==> config.mk <==
export PLATFORM = ihp-sg13g2
export DESIGN_NAME = imem_arbiter_flat
export DESIGN_NICKNAME = d
export VERILOG_FILES = /design/src/rtl/imem_arbiter_if.sv /design/src/rtl/imem_arbiter.sv /design/src/flat_wrapper.sv
export SDC_FILE = /design/constraint.sdc
export NUM_CORES = 1
export LEC_CHECK = 0
export ABC_AREA = 1
export BUFFER_PORTS_ARGS = -buffer_cell sg13g2_buf_2
export CORE_MARGIN = 24
export CORE_UTILIZATION = 46
export CTS_CLUSTER_SIZE = 4
export DETAILED_ROUTE_END_ITERATION = 12
export HOLD_SLACK_MARGIN = 0.08
export PLACE_DENSITY_LB_ADDON = 0.1
export SYNTH_ARGS = -nofsm -noshare
export SYNTH_HDL_FRONTEND = slang
export SYNTH_SLANG_ARGS = --single-unit
==> constraint.sdc <==
create_clock -name clk -period 1.49 [get_ports clk]
set_input_delay 0.298 -clock clk [delete_from_list [all_inputs] [get_ports clk]]
set_output_delay 0.298 -clock clk [all_outputs]
set_load 0.02 [all_outputs]
==> src/rtl/imem_arbiter_if.sv <==
// imem_arbiter_if: bundle of the fetch, debug and memory-side signals of the IMEM arbiter.
// Suffixes are from the arbiter's point of view.
// master: requester/memory environment (drives *_i, samples *_o)
// slave : the arbiter (samples *_i, drives *_o)
interface imem_arbiter_if #(
   parameter int ADDR_W = 32,
   parameter int DATA_W = 32
);
   logic              if_req_i;
   logic [ADDR_W-1:0] if_addr_i;
   logic              if_kill_i;
   logic              if_ack_o;
   logic [DATA_W-1:0] if_rdata_o;
   logic              dbg_req_i;
   logic              dbg_we_i;
   logic [ADDR_W-1:0] dbg_addr_i;
   logic [DATA_W-1:0] dbg_wdata_i;
   logic              dbg_ack_o;
   logic [DATA_W-1:0] dbg_rdata_o;
   logic              mem_req_o;
   logic              mem_we_o;
   logic [ADDR_W-1:0] mem_addr_o;
   logic [DATA_W-1:0] mem_wdata_o;
   logic              mem_ack_i;
   logic [DATA_W-1:0] mem_rdata_i;
   modport master (
      output if_req_i, if_addr_i, if_kill_i, dbg_req_i, dbg_we_i, dbg_addr_i, dbg_wdata_i,
             mem_ack_i, mem_rdata_i,
      input  if_ack_o, if_rdata_o, dbg_ack_o, dbg_rdata_o, mem_req_o, mem_we_o, mem_addr_o,
             mem_wdata_o
   );
   modport slave (
      input  if_req_i, if_addr_i, if_kill_i, dbg_req_i, dbg_we_i, dbg_addr_i, dbg_wdata_i,
             mem_ack_i, mem_rdata_i,
      output if_ack_o, if_rdata_o, dbg_ack_o, dbg_rdata_o, mem_req_o, mem_we_o, mem_addr_o,
             mem_wdata_o
   );
endinterface

==> src/rtl/imem_arbiter.sv <==
// imem_arbiter: shares single-port IMEM between fetch and debug, one transaction outstanding.
// Ports:
//   clk   - clock
//   rst_n - synchronous active-low reset
//   bus   - imem_arbiter_if.slave: fetch request/kill/ack, debug request/ack,
//           memory request/ack with read/write data
module imem_arbiter #(
   parameter int ADDR_W     = 32,
   parameter int DATA_W     = 32,
   parameter int STARVE_MAX = 8
) (
   input logic          clk,
   input logic          rst_n,
   imem_arbiter_if.slave bus
);
   localparam int CW = $clog2(STARVE_MAX + 1);
   typedef enum logic [1:0] {IDLE, BUSY_IF, BUSY_DBG, DRAIN} state_t;
   state_t            state_q, state_d;
   logic [CW-1:0]     starve_q, starve_d;
   logic              req_q, req_d;
   logic              we_q, we_d;
   logic [ADDR_W-1:0] addr_q, addr_d;
   logic [DATA_W-1:0] wdata_q, wdata_d;
   logic              starved, grant_if, grant_dbg;
   always_comb begin
      starved   = starve_q == CW'(STARVE_MAX);
      // a fetch killed in the request cycle is never granted, which hands the slot to debug
      grant_if  = state_q == IDLE && bus.if_req_i && !bus.if_kill_i && !(bus.dbg_req_i && starved);
      grant_dbg = state_q == IDLE && bus.dbg_req_i && !grant_if;
      state_d   = state_q;
      we_d      = we_q;
      addr_d    = addr_q;
      wdata_d   = wdata_q;
      if (grant_if) begin
         state_d = BUSY_IF;
         we_d    = 1'b0;
         addr_d  = bus.if_addr_i;
         wdata_d = '0;
      end else if (grant_dbg) begin
         state_d = BUSY_DBG;
         we_d    = bus.dbg_we_i;
         addr_d  = bus.dbg_addr_i;
         wdata_d = bus.dbg_wdata_i;
      end else if (state_q != IDLE && bus.mem_ack_i) begin
         state_d = IDLE;
      end else if (state_q == BUSY_IF && bus.if_kill_i) begin
         // the memory still owes an ack, so keep the request up and swallow it
         state_d = DRAIN;
      end
      starve_d = (!bus.dbg_req_i || grant_dbg) ? '0
               : (grant_if && !starved) ? starve_q + 1'b1
               : starve_q;
      req_d    = state_d != IDLE;
   end
   always_ff @(posedge clk) begin
      if (!rst_n) begin
         state_q  <= IDLE;
         starve_q <= '0;
         req_q    <= 1'b0;
         we_q     <= 1'b0;
         addr_q   <= '0;
         wdata_q  <= '0;
      end else begin
         state_q  <= state_d;
         starve_q <= starve_d;
         req_q    <= req_d;
         we_q     <= we_d;
         addr_q   <= addr_d;
         wdata_q  <= wdata_d;
      end
   end
   assign bus.mem_req_o   = req_q;
   assign bus.mem_we_o    = we_q;
   assign bus.mem_addr_o  = addr_q;
   assign bus.mem_wdata_o = wdata_q;
   assign bus.if_ack_o    = bus.mem_ack_i && state_q == BUSY_IF && !bus.if_kill_i;
   assign bus.dbg_ack_o   = bus.mem_ack_i && state_q == BUSY_DBG;
   assign bus.if_rdata_o  = bus.if_ack_o ? bus.mem_rdata_i : '0;
   assign bus.dbg_rdata_o = bus.dbg_ack_o ? bus.mem_rdata_i : '0;
endmodule
==> src/flat_wrapper.sv <==
// flat-port wrapper written by rule: the top's interface ports become plain ports
module imem_arbiter_flat 
#(
   parameter int ADDR_W     = 32,
   parameter int DATA_W     = 32,
   parameter int STARVE_MAX = 8
)
  (clk, rst_n, bus_if_req_i, bus_if_addr_i, bus_if_kill_i, bus_dbg_req_i, bus_dbg_we_i, bus_dbg_addr_i, bus_dbg_wdata_i, bus_mem_ack_i, bus_mem_rdata_i, bus_if_ack_o, bus_if_rdata_o, bus_dbg_ack_o, bus_dbg_rdata_o, bus_mem_req_o, bus_mem_we_o, bus_mem_addr_o, bus_mem_wdata_o);
  imem_arbiter_if #(.ADDR_W(ADDR_W), .DATA_W(DATA_W)) bus_i ();
  input logic clk;
  input logic rst_n;
  input wire logic [$bits(bus_i.if_req_i)-1:0] bus_if_req_i;
  input wire logic [$bits(bus_i.if_addr_i)-1:0] bus_if_addr_i;
  input wire logic [$bits(bus_i.if_kill_i)-1:0] bus_if_kill_i;
  input wire logic [$bits(bus_i.dbg_req_i)-1:0] bus_dbg_req_i;
  input wire logic [$bits(bus_i.dbg_we_i)-1:0] bus_dbg_we_i;
  input wire logic [$bits(bus_i.dbg_addr_i)-1:0] bus_dbg_addr_i;
  input wire logic [$bits(bus_i.dbg_wdata_i)-1:0] bus_dbg_wdata_i;
  input wire logic [$bits(bus_i.mem_ack_i)-1:0] bus_mem_ack_i;
  input wire logic [$bits(bus_i.mem_rdata_i)-1:0] bus_mem_rdata_i;
  output wire logic [$bits(bus_i.if_ack_o)-1:0] bus_if_ack_o;
  output wire logic [$bits(bus_i.if_rdata_o)-1:0] bus_if_rdata_o;
  output wire logic [$bits(bus_i.dbg_ack_o)-1:0] bus_dbg_ack_o;
  output wire logic [$bits(bus_i.dbg_rdata_o)-1:0] bus_dbg_rdata_o;
  output wire logic [$bits(bus_i.mem_req_o)-1:0] bus_mem_req_o;
  output wire logic [$bits(bus_i.mem_we_o)-1:0] bus_mem_we_o;
  output wire logic [$bits(bus_i.mem_addr_o)-1:0] bus_mem_addr_o;
  output wire logic [$bits(bus_i.mem_wdata_o)-1:0] bus_mem_wdata_o;
  assign bus_i.if_req_i = bus_if_req_i;
  assign bus_i.if_addr_i = bus_if_addr_i;
  assign bus_i.if_kill_i = bus_if_kill_i;
  assign bus_i.dbg_req_i = bus_dbg_req_i;
  assign bus_i.dbg_we_i = bus_dbg_we_i;
  assign bus_i.dbg_addr_i = bus_dbg_addr_i;
  assign bus_i.dbg_wdata_i = bus_dbg_wdata_i;
  assign bus_i.mem_ack_i = bus_mem_ack_i;
  assign bus_i.mem_rdata_i = bus_mem_rdata_i;
  assign bus_if_ack_o = bus_i.if_ack_o;
  assign bus_if_rdata_o = bus_i.if_rdata_o;
  assign bus_dbg_ack_o = bus_i.dbg_ack_o;
  assign bus_dbg_rdata_o = bus_i.dbg_rdata_o;
  assign bus_mem_req_o = bus_i.mem_req_o;
  assign bus_mem_we_o = bus_i.mem_we_o;
  assign bus_mem_addr_o = bus_i.mem_addr_o;
  assign bus_mem_wdata_o = bus_i.mem_wdata_o;
  imem_arbiter #(.ADDR_W(ADDR_W), .DATA_W(DATA_W), .STARVE_MAX(STARVE_MAX)) u_core (.clk(clk), .rst_n(rst_n), .bus(bus_i));
endmodule
==> ihp-sg13g2_excerpts/config.mk <==
# Excerpt of ihp-sg13g2/config.mk
# A value set with ?= is a default, which the design's own settings replace.
export DONT_USE_CELLS += \
sg13g2_lgcp_1 \
sg13g2_sighold \
sg13g2_slgcp_1 \
sg13g2_dfrbp_2
export MIN_ROUTING_LAYER    ?= Metal2
export MAX_ROUTING_LAYER    ?= Metal5
==> ihp-sg13g2_excerpts/tech.lef <==
# Excerpt of ihp-sg13g2/lef/sg13g2_tech.lef
LAYER Metal2
  TYPE ROUTING ;
  DIRECTION VERTICAL ;
  PITCH 0.48 ;
  WIDTH 0.20 ;
END Metal2
LAYER Metal3
  TYPE ROUTING ;
  DIRECTION HORIZONTAL ;
  PITCH 0.42 ;
  WIDTH 0.20 ;
END Metal3
LAYER Metal4
  TYPE ROUTING ;
  DIRECTION VERTICAL ;
  PITCH 0.48 ;
  WIDTH 0.20 ;
END Metal4
LAYER Metal5
  TYPE ROUTING ;
  DIRECTION HORIZONTAL ;
  PITCH 0.42 ;
  WIDTH 0.20 ;
END Metal5
# Excerpt of ihp-sg13g2/lef/sg13g2_stdcell.lef
SITE CoreSite
  CLASS CORE ;
  SIZE 0.48 BY 3.78 ;
END CoreSite
==> ihp-sg13g2_excerpts/setRC.tcl <==
# Excerpt of ihp-sg13g2/setRC.tcl
# kohm/um and pF/um, for estimates until the routed wires are extracted.
set_layer_rc -layer Metal2 -resistance 2.53519E-03 -capacitance 1.69121E-04
set_layer_rc -layer Metal3 -resistance 1.54329E-03 -capacitance 1.82832E-04
set_layer_rc -layer Metal4 -resistance 6.31424E-04 -capacitance 1.66454E-04
set_layer_rc -layer Metal5 -resistance 6.84051E-04 -capacitance 8.57431E-05
set_wire_rc -signal -resistance 2.07259E-03 -capacitance 1.73072E-04
set_wire_rc -clock -resistance 2.48603E-03 -capacitance 1.44812E-04
==> ihp-sg13g2_excerpts/cells.lib <==
/* An excerpt, not the whole library; the values are those that the flow read. Cells: for some kinds
   of gate, the type with the most instances after synthesis of the first run. It also covers part
   of the worst setup path after layout of the first run. Delay tables are given for some arcs of
   that path, cut to the rows and columns near its slews and loads. Other cells, attributes and
   tables are omitted. */
/* ihp-sg13g2/lib/sg13g2_stdcell_typ_1p20V_25C.lib */
library (sg13g2_stdcell_typ_1p20V_25C) {
  delay_model : table_lookup;
  capacitive_load_unit (1,pf);
  leakage_power_unit : "1pW";
  time_unit : "1ns";
  voltage_unit : "1V";
  nom_temperature : 25;
  nom_voltage : 1.2;
  operating_conditions (sg13g2_stdcell_typ_1p20V_25C) {
    process : 1;
    temperature : 25;
    voltage : 1.2;
  }
  lu_table_template (TIMING_DELAY_7x7ds1) {
    variable_1 : input_net_transition;
    variable_2 : total_output_net_capacitance;
  }
  cell (sg13g2_a21oi_1) {
    area : 9.072;
    cell_leakage_power : 114.477;
    pin (Y) {
      direction : "output";
      function : "!((A1*A2)+B1)";
      max_capacitance : 0.3;
    }
    pin (A1) {
      direction : "input";
      capacitance : 0.00301392;
    }
    pin (A2) {
      direction : "input";
      capacitance : 0.00304949;
    }
    pin (B1) {
      direction : "input";
      capacitance : 0.00287829;
    }
  }
  cell (sg13g2_buf_2) {
    area : 9.072;
    pin (X) {
      direction : "output";
      function : "A";
      max_capacitance : 0.6;
      timing () {
        related_pin : "A";
        timing_sense : positive_unate;
        timing_type : combinational;
        cell_fall (TIMING_DELAY_7x7ds1) {
          index_1 ("0.0186, 0.0966");
          index_2 ("0.001, 0.0468, 0.078");
          values ( \
            "0.0610477, 0.122568, 0.157706", \
            "0.0973287, 0.160149, 0.195372" \
          );
        }
      }
    }
    pin (A) {
      direction : "input";
      capacitance : 0.00261926;
    }
  }
  cell (sg13g2_dfrbpq_1) {
    area : 48.9888;
    cell_leakage_power : 510.516;
    pin (Q) {
      direction : "output";
      function : "IQ";
      max_capacitance : 0.3;
      timing () {
        related_pin : "CLK";
        timing_sense : non_unate;
        timing_type : rising_edge;
        cell_fall (TIMING_DELAY_7x7ds1) {
          index_1 ("0.0186, 0.0966, 0.174");
          index_2 ("0.001, 0.0234");
          values ( \
            "0.154285, 0.209118", \
            "0.191894, 0.246853", \
            "0.217177, 0.272107" \
          );
        }
      }
    }
    pin (CLK) {
      direction : "input";
      capacitance : 0.00276968;
    }
    pin (D) {
      direction : "input";
      capacitance : 0.00141962;
    }
    pin (RESET_B) {
      direction : "input";
      capacitance : 0.00508666;
    }
    ff (IQ,IQN) {
      clear : "RESET_B'";
      clocked_on : "CLK";
      next_state : "D";
    }
  }
  cell (sg13g2_inv_1) {
    area : 5.4432;
    cell_leakage_power : 63.0032;
    pin (Y) {
      direction : "output";
      function : "!(A)";
      max_capacitance : 0.3;
    }
    pin (A) {
      direction : "input";
      capacitance : 0.00286745;
    }
  }
  cell (sg13g2_inv_2) {
    area : 7.2576;
    pin (Y) {
      direction : "output";
      function : "!(A)";
      max_capacitance : 0.6;
      timing () {
        related_pin : "A";
        timing_sense : negative_unate;
        timing_type : combinational;
        cell_rise (TIMING_DELAY_7x7ds1) {
          index_1 ("0.0186, 0.0966, 0.174");
          index_2 ("0.001, 0.0468");
          values ( \
            "0.0178818, 0.0843021", \
            "0.0336635, 0.126716", \
            "0.0413265, 0.160105" \
          );
        }
      }
    }
    pin (A) {
      direction : "input";
      capacitance : 0.00567488;
    }
  }
  cell (sg13g2_nand2_1) {
    area : 7.2576;
    cell_leakage_power : 81.2456;
    pin (Y) {
      direction : "output";
      function : "!(A*B)";
      max_capacitance : 0.3;
    }
    pin (A) {
      direction : "input";
      capacitance : 0.00288593;
    }
    pin (B) {
      direction : "input";
      capacitance : 0.00297812;
    }
  }
  cell (sg13g2_nand2b_2) {
    area : 14.5152;
    pin (Y) {
      direction : "output";
      function : "!(!A_N*B)";
      max_capacitance : 0.6;
      timing () {
        related_pin : "B";
        timing_sense : negative_unate;
        timing_type : combinational;
        cell_fall (TIMING_DELAY_7x7ds1) {
          index_1 ("0.0186, 0.0966, 0.174");
          index_2 ("0.001, 0.0468, 0.078");
          values ( \
            "0.0274965, 0.129096, 0.195818", \
            "0.0485484, 0.170376, 0.237851", \
            "0.0602434, 0.206255, 0.277839" \
          );
        }
      }
    }
    pin (A_N) {
      direction : "input";
      capacitance : 0.00219968;
    }
    pin (B) {
      direction : "input";
      capacitance : 0.00561566;
    }
  }
  cell (sg13g2_nor2_1) {
    area : 7.2576;
    cell_leakage_power : 82.9235;
    pin (Y) {
      direction : "output";
      function : "!(A+B)";
      max_capacitance : 0.3;
      timing () {
        related_pin : "B";
        timing_sense : negative_unate;
        timing_type : combinational;
        cell_rise (TIMING_DELAY_7x7ds1) {
          index_1 ("0.0186, 0.0966, 0.174");
          index_2 ("0.001, 0.0234");
          values ( \
            "0.0354437, 0.167884", \
            "0.0583183, 0.203188", \
            "0.0706742, 0.236449" \
          );
        }
      }
    }
    pin (A) {
      direction : "input";
      capacitance : 0.00304068;
    }
    pin (B) {
      direction : "input";
      capacitance : 0.00291906;
    }
  }
  cell (sg13g2_nor2_2) {
    area : 10.8864;
    pin (Y) {
      direction : "output";
      function : "!(A+B)";
      max_capacitance : 0.3;
      timing () {
        related_pin : "B";
        timing_sense : negative_unate;
        timing_type : combinational;
        cell_rise (TIMING_DELAY_7x7ds1) {
          index_1 ("0.0186, 0.0966");
          index_2 ("0.001, 0.0234");
          values ( \
            "0.0310609, 0.0993172", \
            "0.0515849, 0.133242" \
          );
        }
      }
    }
    pin (A) {
      direction : "input";
      capacitance : 0.00580332;
    }
    pin (B) {
      direction : "input";
      capacitance : 0.00560432;
    }
  }
}
## The excerpt's cells in the synthesized netlist of the first run

Instances and area:

| cell type | count | total area (um^2) |
|---|---|---|
| nor2_1 | 109 | 791.1 |
| nand2_1 | 105 | 762.0 |
| dfrbpq_1 | 72 | 3527.2 |
| inv_1 | 68 | 370.1 |
| a21oi_1 | 34 | 308.4 |
| nor2_2 | 33 | 359.3 |
| buf_2 | 8 | 72.6 |
| inv_2 | 3 | 21.8 |
| nand2b_2 | 2 | 29.0 |
| other types (17) | 181 | 2046.6 |
| total | 615 | 8288.2 |

## Cell delays on the worst setup path of the routed design of the first run

With extracted wires. A load is pins plus wire; the timer also models wire resistance, so a delay can differ from the table's value at that load.

- Kind: register -> output
- Clock arrival at the launching flip-flop: 0.3272 ns

Arc by arc:

| cell type | timing arc | transitions | wire delay to the input (ns) | slew at the input (ns) | fanout | output load (pF) | cell delay (ns) |
|---|---|---|---|---|---|---|---|
| dfrbpq_1 | CLK->Q | rise->fall | 0.0000 | 0.0332 | 1 | 0.0073 | 0.1766 |
| inv_2 | A->Y | fall->rise | 0.0001 | 0.0314 | 3 | 0.0201 | 0.0500 |
| nand2b_2 | B->Y | rise->fall | 0.0002 | 0.0486 | 2 | 0.0089 | 0.0544 |
| nor2_2 | B->Y | fall->rise | 0.0000 | 0.0428 | 2 | 0.0110 | 0.0697 |
| inv_2 | A->Y | rise->fall | 0.0001 | 0.0642 | 7 | 0.0366 | 0.0821 |
| buf_2 | A->X | fall->fall | 0.0004 | 0.0716 | 7 | 0.0322 | 0.1281 |
| nor2_1 | B->Y | fall->rise | 0.0002 | 0.0619 | 1 | 0.0086 | 0.0951 |
| buf_2 | A->X | rise->rise | 0.0002 | 0.0916 | 1 | 0.0274 | 0.1318 |

- Data arrival time: 1.1168 ns
- Data required time: 1.1920 ns
- Setup slack: 0.0752 ns

==> results of run 1 <==
sequential cells by signal, summed over array words and instances (netlist names):
register / count
u_core.bus.mem_req_o: 1
u_core.state_q: 2
u_core.starve_q: 4
u_core.bus.mem_wdata_o: 32
u_core.bus.mem_we_o: 1
u_core.bus.mem_addr_o: 32
repair_timing:
| action | in CTS | in global routing |
|---|---|---|
| setup buffers | 0 | 6 |
| pin swaps | 0 | 1 |
| setup endpoints to repair | 56 | 56 |
| gates resized for setup | 7 | 6 |
how the worst min path moves through the flow:
stage | end | depth (start not counted) | from | slack (ps)
after floorplan | u_core.starve_q[3] | 2 | u_core.starve_q[3] | 280
after global placement | u_core.starve_q[3] | 2 | u_core.starve_q[3] | 290
after detailed placement | u_core.bus.mem_wdata_o[31] | 2 | u_core.bus.mem_wdata_o[31] | 290
after CTS | u_core.state_q[0] | 2 | rst_n | 150
after global routing | u_core.state_q[0] | 2 | rst_n | 140
final | u_core.state_q[0] | 2 | rst_n | 150
Yosys cell counts, drive strengths merged:
library cell	count
inv	73
nor3	3
nand3b	33
nand2	109
o21ai	1
nand3	34
nor2	142
nor2b	65
a21oi	35
nand2b	3
tiehi	1
and2	1
dfrbpq	72
xor2	2
buf	41
kinds of logic (layout without fill, tap and decap cells):
| family | Yosys count | after routing | synth area share, % |
|---|---|---|---|
| simple gates | 390 | 390 | 40.4 |
| buf+inv | 114 | 435 | 12.6 |
| flops | 72 | 72 | 42.6 |
| compound gates | 36 | 36 | 4.01 |
| xor+xnor | 2 | 2 | 0.350 |
| other cells | 1 | 72 | 0.0876 |
where the power goes:
part / switching [W] / internal (W) / total (W)
registers: 0.0000620 / 0.00284 / 0.00291
clock network: 0.000536 / 0.000824 / 0.00136
logic: 0.000571 / 0.000468 / 0.00104
through the flow:
step / setup WS (ps) / total power [W] / instances / hold WS [ps]
2_1_floorplan: 150 / 0.00359 / 686 / 279
3_3_place_gp: 149 / 0.00394 / 976 / 290
3_5_place_dp: 102 / 0.00397 / 976 / 292
4_1_cts: 8.42 / 0.00535 / 1001 / 146
5_1_grt: -4.57 / 0.00556 / 1007 / 137
6_report: 75.2 / 0.00531 / 1007 / 155
layout make-up:
type	instances	area, um2
Clock buffer	17	392
Multi-Input combinational cell	428	3720
Sequential cell	72	3530
Fill cell	915	5520
Inverter	73	432
Tie cell	72	523
Timing Repair Buffer	337	3050
Clock inverter	8	43.5
layer usage:
layer,global-route usage [%],up-vias,routed length (um)
Metal4,0.107,0,462
Metal2,23.5,2107,12900
Metal3,15.0,90,10600
Metal5,0,-,0
Metal1,-,2622,-
==> flow_summary.json, run 1 <==
{
  "ys_seq_area_share_pct": 42.6,
  "cp.arrival_ps": 1120,
  "first_global_vias": 4949,
  "port_buffers": 266,
  "endpoint": "bus_if_rdata_o[18]",
  "synth_cell_types": 26,
  "grt-ovfl-total": 0,
  "via_count": 4819,
  "clk_pin_slew_worst_paths_ps": 30,
  "taps": 0,
  "start_kind": "flip-flop",
  "r2r_slack_ps": 260,
  "vias_per_cell": 4.79,
  "io_pins": 267,
  "power.density_nw_per_um2": 454,
  "drt_pass1_iterations": 4,
  "grt_max_degree": 17,
  "area_growth_syn_to_layout_pct": 41.1,
  "placed_area_um2": 11200,
  "clock-sinks": 72,
  "finalHoldViolCount": 0,
  "cp_num_cells": 7,
  "setup_viol": 0,
  "fp-row-count": 34,
  "synth_top_area_share_pct": 42.6,
  "drt_first_iter_violations": 189,
  "clock_path_buffers": 2,
  "die_y_um": 182,
  "mostFrequentLayoutCell": "buf_2",
  "hold_buffers": 0,
  "violations": "max-fanout violations",
  "ir_drop_mv": 9.43,
  "cp-startpoint": "u_core.state_q[1]",
  "fin_area_um2": 11700,
  "maxSlewViolCount": 0,
  "min_period_ps": 1410,
  "numCtsBuffers": 17,
  "drt-total-wl_um": 24000,
  "synth_area_um2": 8290,
  "synth_seq_cells": 72,
  "synth_area_leaders": "dfrbpq_1, nor2_1, nand2_1",
  "drv_fanout": 1,
  "clockRootBuffer": "buf_4",
  "skew_ps": 6.54,
  "yosysWarnings": 1,
  "synth.avg_cell_area_um2": 13.5,
  "detail_route.drc_violations": 0,
  "nNetsFinal": 1136,
  "die-area_um2": 33200,
  "min_path_type": "in2reg",
  "worstPathCellList": "inv_2 -> nand2b_2 -> nor2_2 -> inv_2 -> buf_2 -> nor2_1 -> buf_2",
  "cts_max_level": 4,
  "p_leak_nw": 415,
  "rr_startpoint": "u_core.state_q[1]",
  "cp.required_ps": 1190,
  "r2r-end": "u_core.bus.mem_wdata_o[11]",
  "relSlewSlack_pct": 92.2,
  "fin_util_pct": 68.0,
  "cp_slowest_cell": "dfrbpq_1",
  "syn_inst": 615,
  "path_max_fanout": 7,
  "avgRoutedWirePerCell_um": 23.8,
  "cp_top_family": "buffers and inverters",
  "post-route-period-util_pct": 95.0,
  "antenna_found_initial": 0,
  "endpoint_kind": "output port",
  "status": "finished, violations left",
  "die_w_um": 182,
  "post_route_cells_drive_above_1_share_pct": 36.1,
  "layout_common_cells": "buf_2, nor2_1, nand2_1, inv_1, tiehi",
  "worst_pin_slew_ps": 194,
  "cap_violations": 0,
  "start_util_pct": 48.2,
  "grt_usage_pct": 9.42,
  "gp_congestion": 0.657,
  "ant_nets": 0,
  "worstSetupPathType": "reg2out",
  "slowest_delay_ps": 180,
  "antenna_cells": 0,
  "grt_pass1_wl_um": 35100,
  "clock_latency_ps": 330,
  "fmax_ghz": 0.707,
  "cts_tree": "built",
  "tns_ps": 0,
  "worstRegToRegCells": 10,
  "cp_num_buf_inv": 4,
  "core-area_um2": 17200,
  "synth_top_cell_by_area": "dfrbpq_1",
  "hpwl_um": 20500
}
Power figures use the tool's default switching activity.
==> run 2, diff against run 1 <==
CORE_MARGIN = unset   (was 24)
SETUP_SLACK_MARGIN = 0.5   (was unset)
==> flow_summary.json, run 2 (synthesis results as in run 1) <==
{
  "rsz0062_at_grt": "yes",
  "metal2_length_um": 16300,
  "port_buffers": 266,
  "ant_nets": 0,
  "grt_usage_pct": 11.5,
  "die-area_um2": 28600,
  "skew_ps": 8.54,
  "min_period_ps": 1520,
  "ir_drop_mv": 5.56,
  "clk_pin_slew_worst_paths_ps": 30,
  "fp-row-count": 35,
  "mostFrequentLayoutCell": "buf_2",
  "endpoint_kind": "output port",
  "min_path_type": "in2reg",
  "start_util_pct": 46.8,
  "drt_pass1_iterations": 5,
  "vias_per_cell": 5.27,
  "fmax_ghz": 0.658,
  "start_kind": "flip-flop",
  "clock_latency_ps": 330,
  "grt-ovfl-total": 0,
  "relSlewSlack_pct": 89.8,
  "avgRoutedWirePerCell_um": 28.8,
  "area_growth_syn_to_layout_pct": 84.5,
  "gp_congestion": 0.548,
  "clock_path_buffers": 2,
  "metal4_wirelength_um": 2230,
  "cp.required_ps": 1190,
  "violations": "max-fanout violations, negative setup slack",
  "p_leak_nw": 358,
  "core-area_um2": 17700,
  "numCtsBuffers": 17,
  "first_global_vias": 5323,
  "nNetsFinal": 1180,
  "pre_cts_slack_ps": 68.8,
  "maxSlewViolCount": 0,
  "cp-startpoint": "u_core.state_q[1]",
  "layout_common_cells": "buf_2, nor2_2, buf_8, nand2_2, inv_1",
  "detail_route.drc_violations": 0,
  "hpwl_um": 18200,
  "worstSetupPathType": "reg2out",
  "path_max_fanout": 3,
  "power.density_nw_per_um2": 393,
  "cts_tree": "built",
  "wl_metal3_um": 11700,
  "fin_area_um2": 15300,
  "setup_ws_ps": -30.0,
  "die_w_um": 169,
  "drt_first_iter_violations": 328,
  "grt_pass1_wl_um": 37300,
  "cts_max_level": 4,
  "finalHoldViolCount": 0,
  "rr_startpoint": "u_core.state_q[1]",
  "drt-total-wl_um": 30300,
  "via_count": 5541,
  "die_y_um": 169,
  "antenna_cells": 0,
  "setup_viol": 12,
  "taps": 0,
  "worst_pin_slew_ps": 256,
  "placed_area_um2": 11500,
  "post-route-period-util_pct": 102,
  "drv_fanout": 1,
  "clock-sinks": 72,
  "hold_path_startpoint": "rst_n",
  "clockRootBuffer": "buf_4",
  "status": "finished, violations left",
  "post_route_cells_drive_above_1_share_pct": 62.3,
  "cp.arrival_ps": 1220,
  "hold_buffers": 0,
  "io_pins": 267,
  "grt_max_degree": 17,
  "antenna_found_initial": 0,
  "cap_violations": 0
}
run 2: cell types whose count changed in the layout (fill, tap and decap cells not counted), moves of 66 or more:
cell / delta
nand2_2: +79
nand2_1: -79
buf_2: -66
nor2_1: -99
nor2_2: +99
buf_8: +88
run 2: metrics by stage:
stage / util, % / total power, W / setup TNS (ps) / instances / hold WS [ps]
finish: 86.3 / 0.00601 / -173 / 1051 / 151
global route: 86.3 / 0.00623 / -2120 / 1051 / 136
CTS: 77.1 / 0.00566 / 0 / 1044 / 131
detailed placement: 65.0 / 0.00400 / 0 / 976 / 289
global placement: 65.0 / 0.00397 / 0 / 976 / 287
floorplan: - / 0.00372 / 0 / 686 / 295
run 2: final cells by class:
cell class / count / area [um2]
Fill cell: 538 / 2430
Tie cell: 72 / 523
Sequential cell: 72 / 3540
Multi-Input combinational cell: 428 / 4650
Clock buffer: 17 / 392
Timing Repair Buffer: 381 / 5680
Clock inverter: 8 / 43.5
Inverter: 73 / 468
run 2: routing by layer:
layer	global-route usage, %	part of all wire [%]	vias to the layer above
Metal1	-	-	2716
Metal5	0	0.0099	-
Metal3	17.2	39	253
Metal4	0.366	7.4	2
Metal2	29.7	54	2570
run 2: worst paths after layout:
path,endpoint,slack (ps),depth (start not counted)
max,bus_dbg_ack_o,-30,8
min,u_core.state_q[0],150,2
max reg2reg,u_core.bus.mem_addr_o[15],220,12
min reg2reg,u_core.bus.mem_wdata_o[3],310,2
run 2: worst max-delay path, cell delays in order, from the launching register on:
cell and delay, ps:
dfrbpq_1 190, inv_2 50, nor3_2 160, buf_1 110
buf_1 80, buf_1 80, buf_1 80, buf_2 80
buf_8 70
run 2: repair_timing:
action / in CTS / in global routing
setup buffers: 43 / 7
resized for setup: 173 / 200
pin swaps: 28 / 59
gates cloned: 0 / 0
endpoints found under the setup margin: 135 / 144
run 2: where the power goes:
part	switching [W]	internal [W]	total [W]
clock network	0.000573	0.000824	0.00140
logic	0.000802	0.000891	0.00169
registers	0.0000781	0.00285	0.00292
total	0.00145	0.00456	0.00601
==> run 3, diff against run 2 <==
HOLD_SLACK_MARGIN = unset   (was 0.08)
clock period = 1.85 ns   (was 1.49 ns; I/O delays follow)
==> flow_summary.json, run 3 (synthesis results as in run 1) <==
{
  "antenna_cells": 0,
  "rr_startpoint": "u_core.state_q[1]",
  "clock-sinks": 72,
  "cp.required_ps": 1480,
  "grt-ovfl-total": 0,
  "hold_buffers": 0,
  "final.fill_count": 872,
  "die_w_um": 169,
  "ir_drop_mv": 7.70,
  "power_frac_comb_pct": 20.5,
  "nNetsFinal": 1156,
  "avgRoutedWirePerCell_um": 23.5,
  "worstSetupPathType": "reg2out",
  "grt_max_degree": 17,
  "p_int_w": 0.00337,
  "min_period_ps": 1480,
  "path_max_fanout": 8,
  "cp_num_buf_inv": 4,
  "p_clk_share_pct": 25.6,
  "rsz0062_at_grt": "yes",
  "port_buffers": 266,
  "relSlewSlack_pct": 90.3,
  "cts_max_level": 4,
  "gp_congestion": 0.571,
  "hold_path_startpoint": "rst_n",
  "violations": "max-fanout violations",
  "p_leak_nw": 424,
  "hpwl_um": 18600,
  "grt_pass1_wl_um": 33200,
  "clockRootBuffer": "buf_4",
  "first_global_vias": 4945,
  "endpoint_kind": "output port",
  "sw_frac_of_total_pct": 22.5,
  "post_route_cells_drive_above_1_share_pct": 41.7,
  "whs_endpoint": "u_core.state_q[0]",
  "via_count": 4995,
  "power.density_nw_per_um2": 348,
  "min_path_type": "in2reg",
  "start_util_pct": 46.8,
  "cp.arrival_ps": 1110,
  "ant_nets": 0,
  "worst_pin_slew_ps": 244,
  "post-route-period-util_pct": 80.2,
  "finalHoldViolCount": 0,
  "p_switching_w": 0.000977,
  "io_pins": 267,
  "clock_latency_ps": 330,
  "fp-row-count": 35,
  "r2r_slack_ps": 530,
  "total_power_w": 0.00434,
  "clk_pin_slew_worst_paths_ps": 30,
  "status": "finished, violations left",
  "area_growth_syn_to_layout_pct": 50.6,
  "worstRegToRegCells": 13,
  "slowest_delay_ps": 180,
  "drt_first_iter_violations": 267,
  "cp_slowest_cell": "dfrbpq_1",
  "detail_route.drc_violations": 0,
  "cp_top_family": "buffers and inverters",
  "drt_pass1_iterations": 4,
  "mostFrequentLayoutCell": "buf_2",
  "layout_common_cells": "buf_2, nand2_1, nor2_2, inv_1, tiehi",
  "die_y_um": 169,
  "grt_usage_pct": 10.3,
  "start_kind": "flip-flop",
  "core-area_um2": 17700,
  "cp_num_cells": 6,
  "fmax_ghz": 0.674,
  "drt-total-wl_um": 24100,
  "cap_violations": 0,
  "maxSlewViolCount": 0,
  "r2r-end": "u_core.bus.mem_wdata_o[31]",
  "tns_ps": 0,
  "skew_ps": 3.92,
  "clock_path_buffers": 2,
  "cts_tree": "built",
  "holdWs_ps": 217,
  "setup_viol": 0,
  "taps": 0,
  "drv_fanout": 1,
  "pwr-share-seq_pct": 54.0,
  "antenna_found_initial": 0,
  "numCtsBuffers": 17,
  "vias_per_cell": 4.86,
  "die-area_um2": 28600,
  "worst_hold_path.num_cells": 2,
  "worstPathCellList": "inv_2 -> nor3_2 -> inv_4 -> buf_8 -> nor2_1 -> buf_2"
}
run 3: worst max path at each step:
stage | startpoint | endpoint
6_report | u_core.state_q[1] | bus_dbg_rdata_o[23]
5_1_grt | u_core.state_q[1] | bus_dbg_rdata_o[17]
4_1_cts | u_core.state_q[1] | bus_if_rdata_o[29]
3_5_place_dp | bus_if_kill_i | u_core.bus.mem_addr_o[12]
3_3_place_gp | bus_if_kill_i | u_core.bus.mem_addr_o[12]
2_1_floorplan | bus_if_kill_i | bus_if_rdata_o[10]
run 3: what timing repair did:
action,4_1_cts,5_1_grt
endpoints found under the setup margin,98,120
setup buffers,12,19
hold endpoints to repair,0,0
pin swaps,3,8
gates cloned,0,0
resized for setup,56,69
run 3: cell type report:
cell class	count	area (um2)	share of cell area, %
clock buffer	17	392	3.14
clock inverter	8	43.5	0.349
inverter	73	439	3.52
multi-input combinational	428	3920	31.4
sequential	72	3530	28.3
tie	72	523	4.19
timing repair buffer	357	3630	29.1
run 3: power by group through the flow:
stage	clock, W	sequential [W]	combinational, W
finish	0.00111	0.00235	0.000889
global route	0.00121	0.00236	0.000969
floorplan	0	0.00244	0.000459
detailed placement	0	0.00237	0.000801
global placement	0	0.00236	0.000787
CTS	0.00114	0.00235	0.000827
run 3: stage by stage:
stage,cells,instance area (um2),setup slack (ps),utilization (%)
global route,1027,12500,278,70.4
global placement,971,11100,245,62.4
finish,1027,12500,367,70.4
detailed placement,971,11100,212,62.4
floorplan,686,8810,479,-
CTS,1008,11900,416,66.9
run 3: routing by layer:
metal	vias up	GRT usage, %	part of all wire (%)	wire length [um]
Metal1	2668	-	-	-
Metal2	2223	27.2	58	13900
Metal3	104	15.2	39	9430
Metal4	0	0.0318	3.2	781
Metal5	-	0	0	0
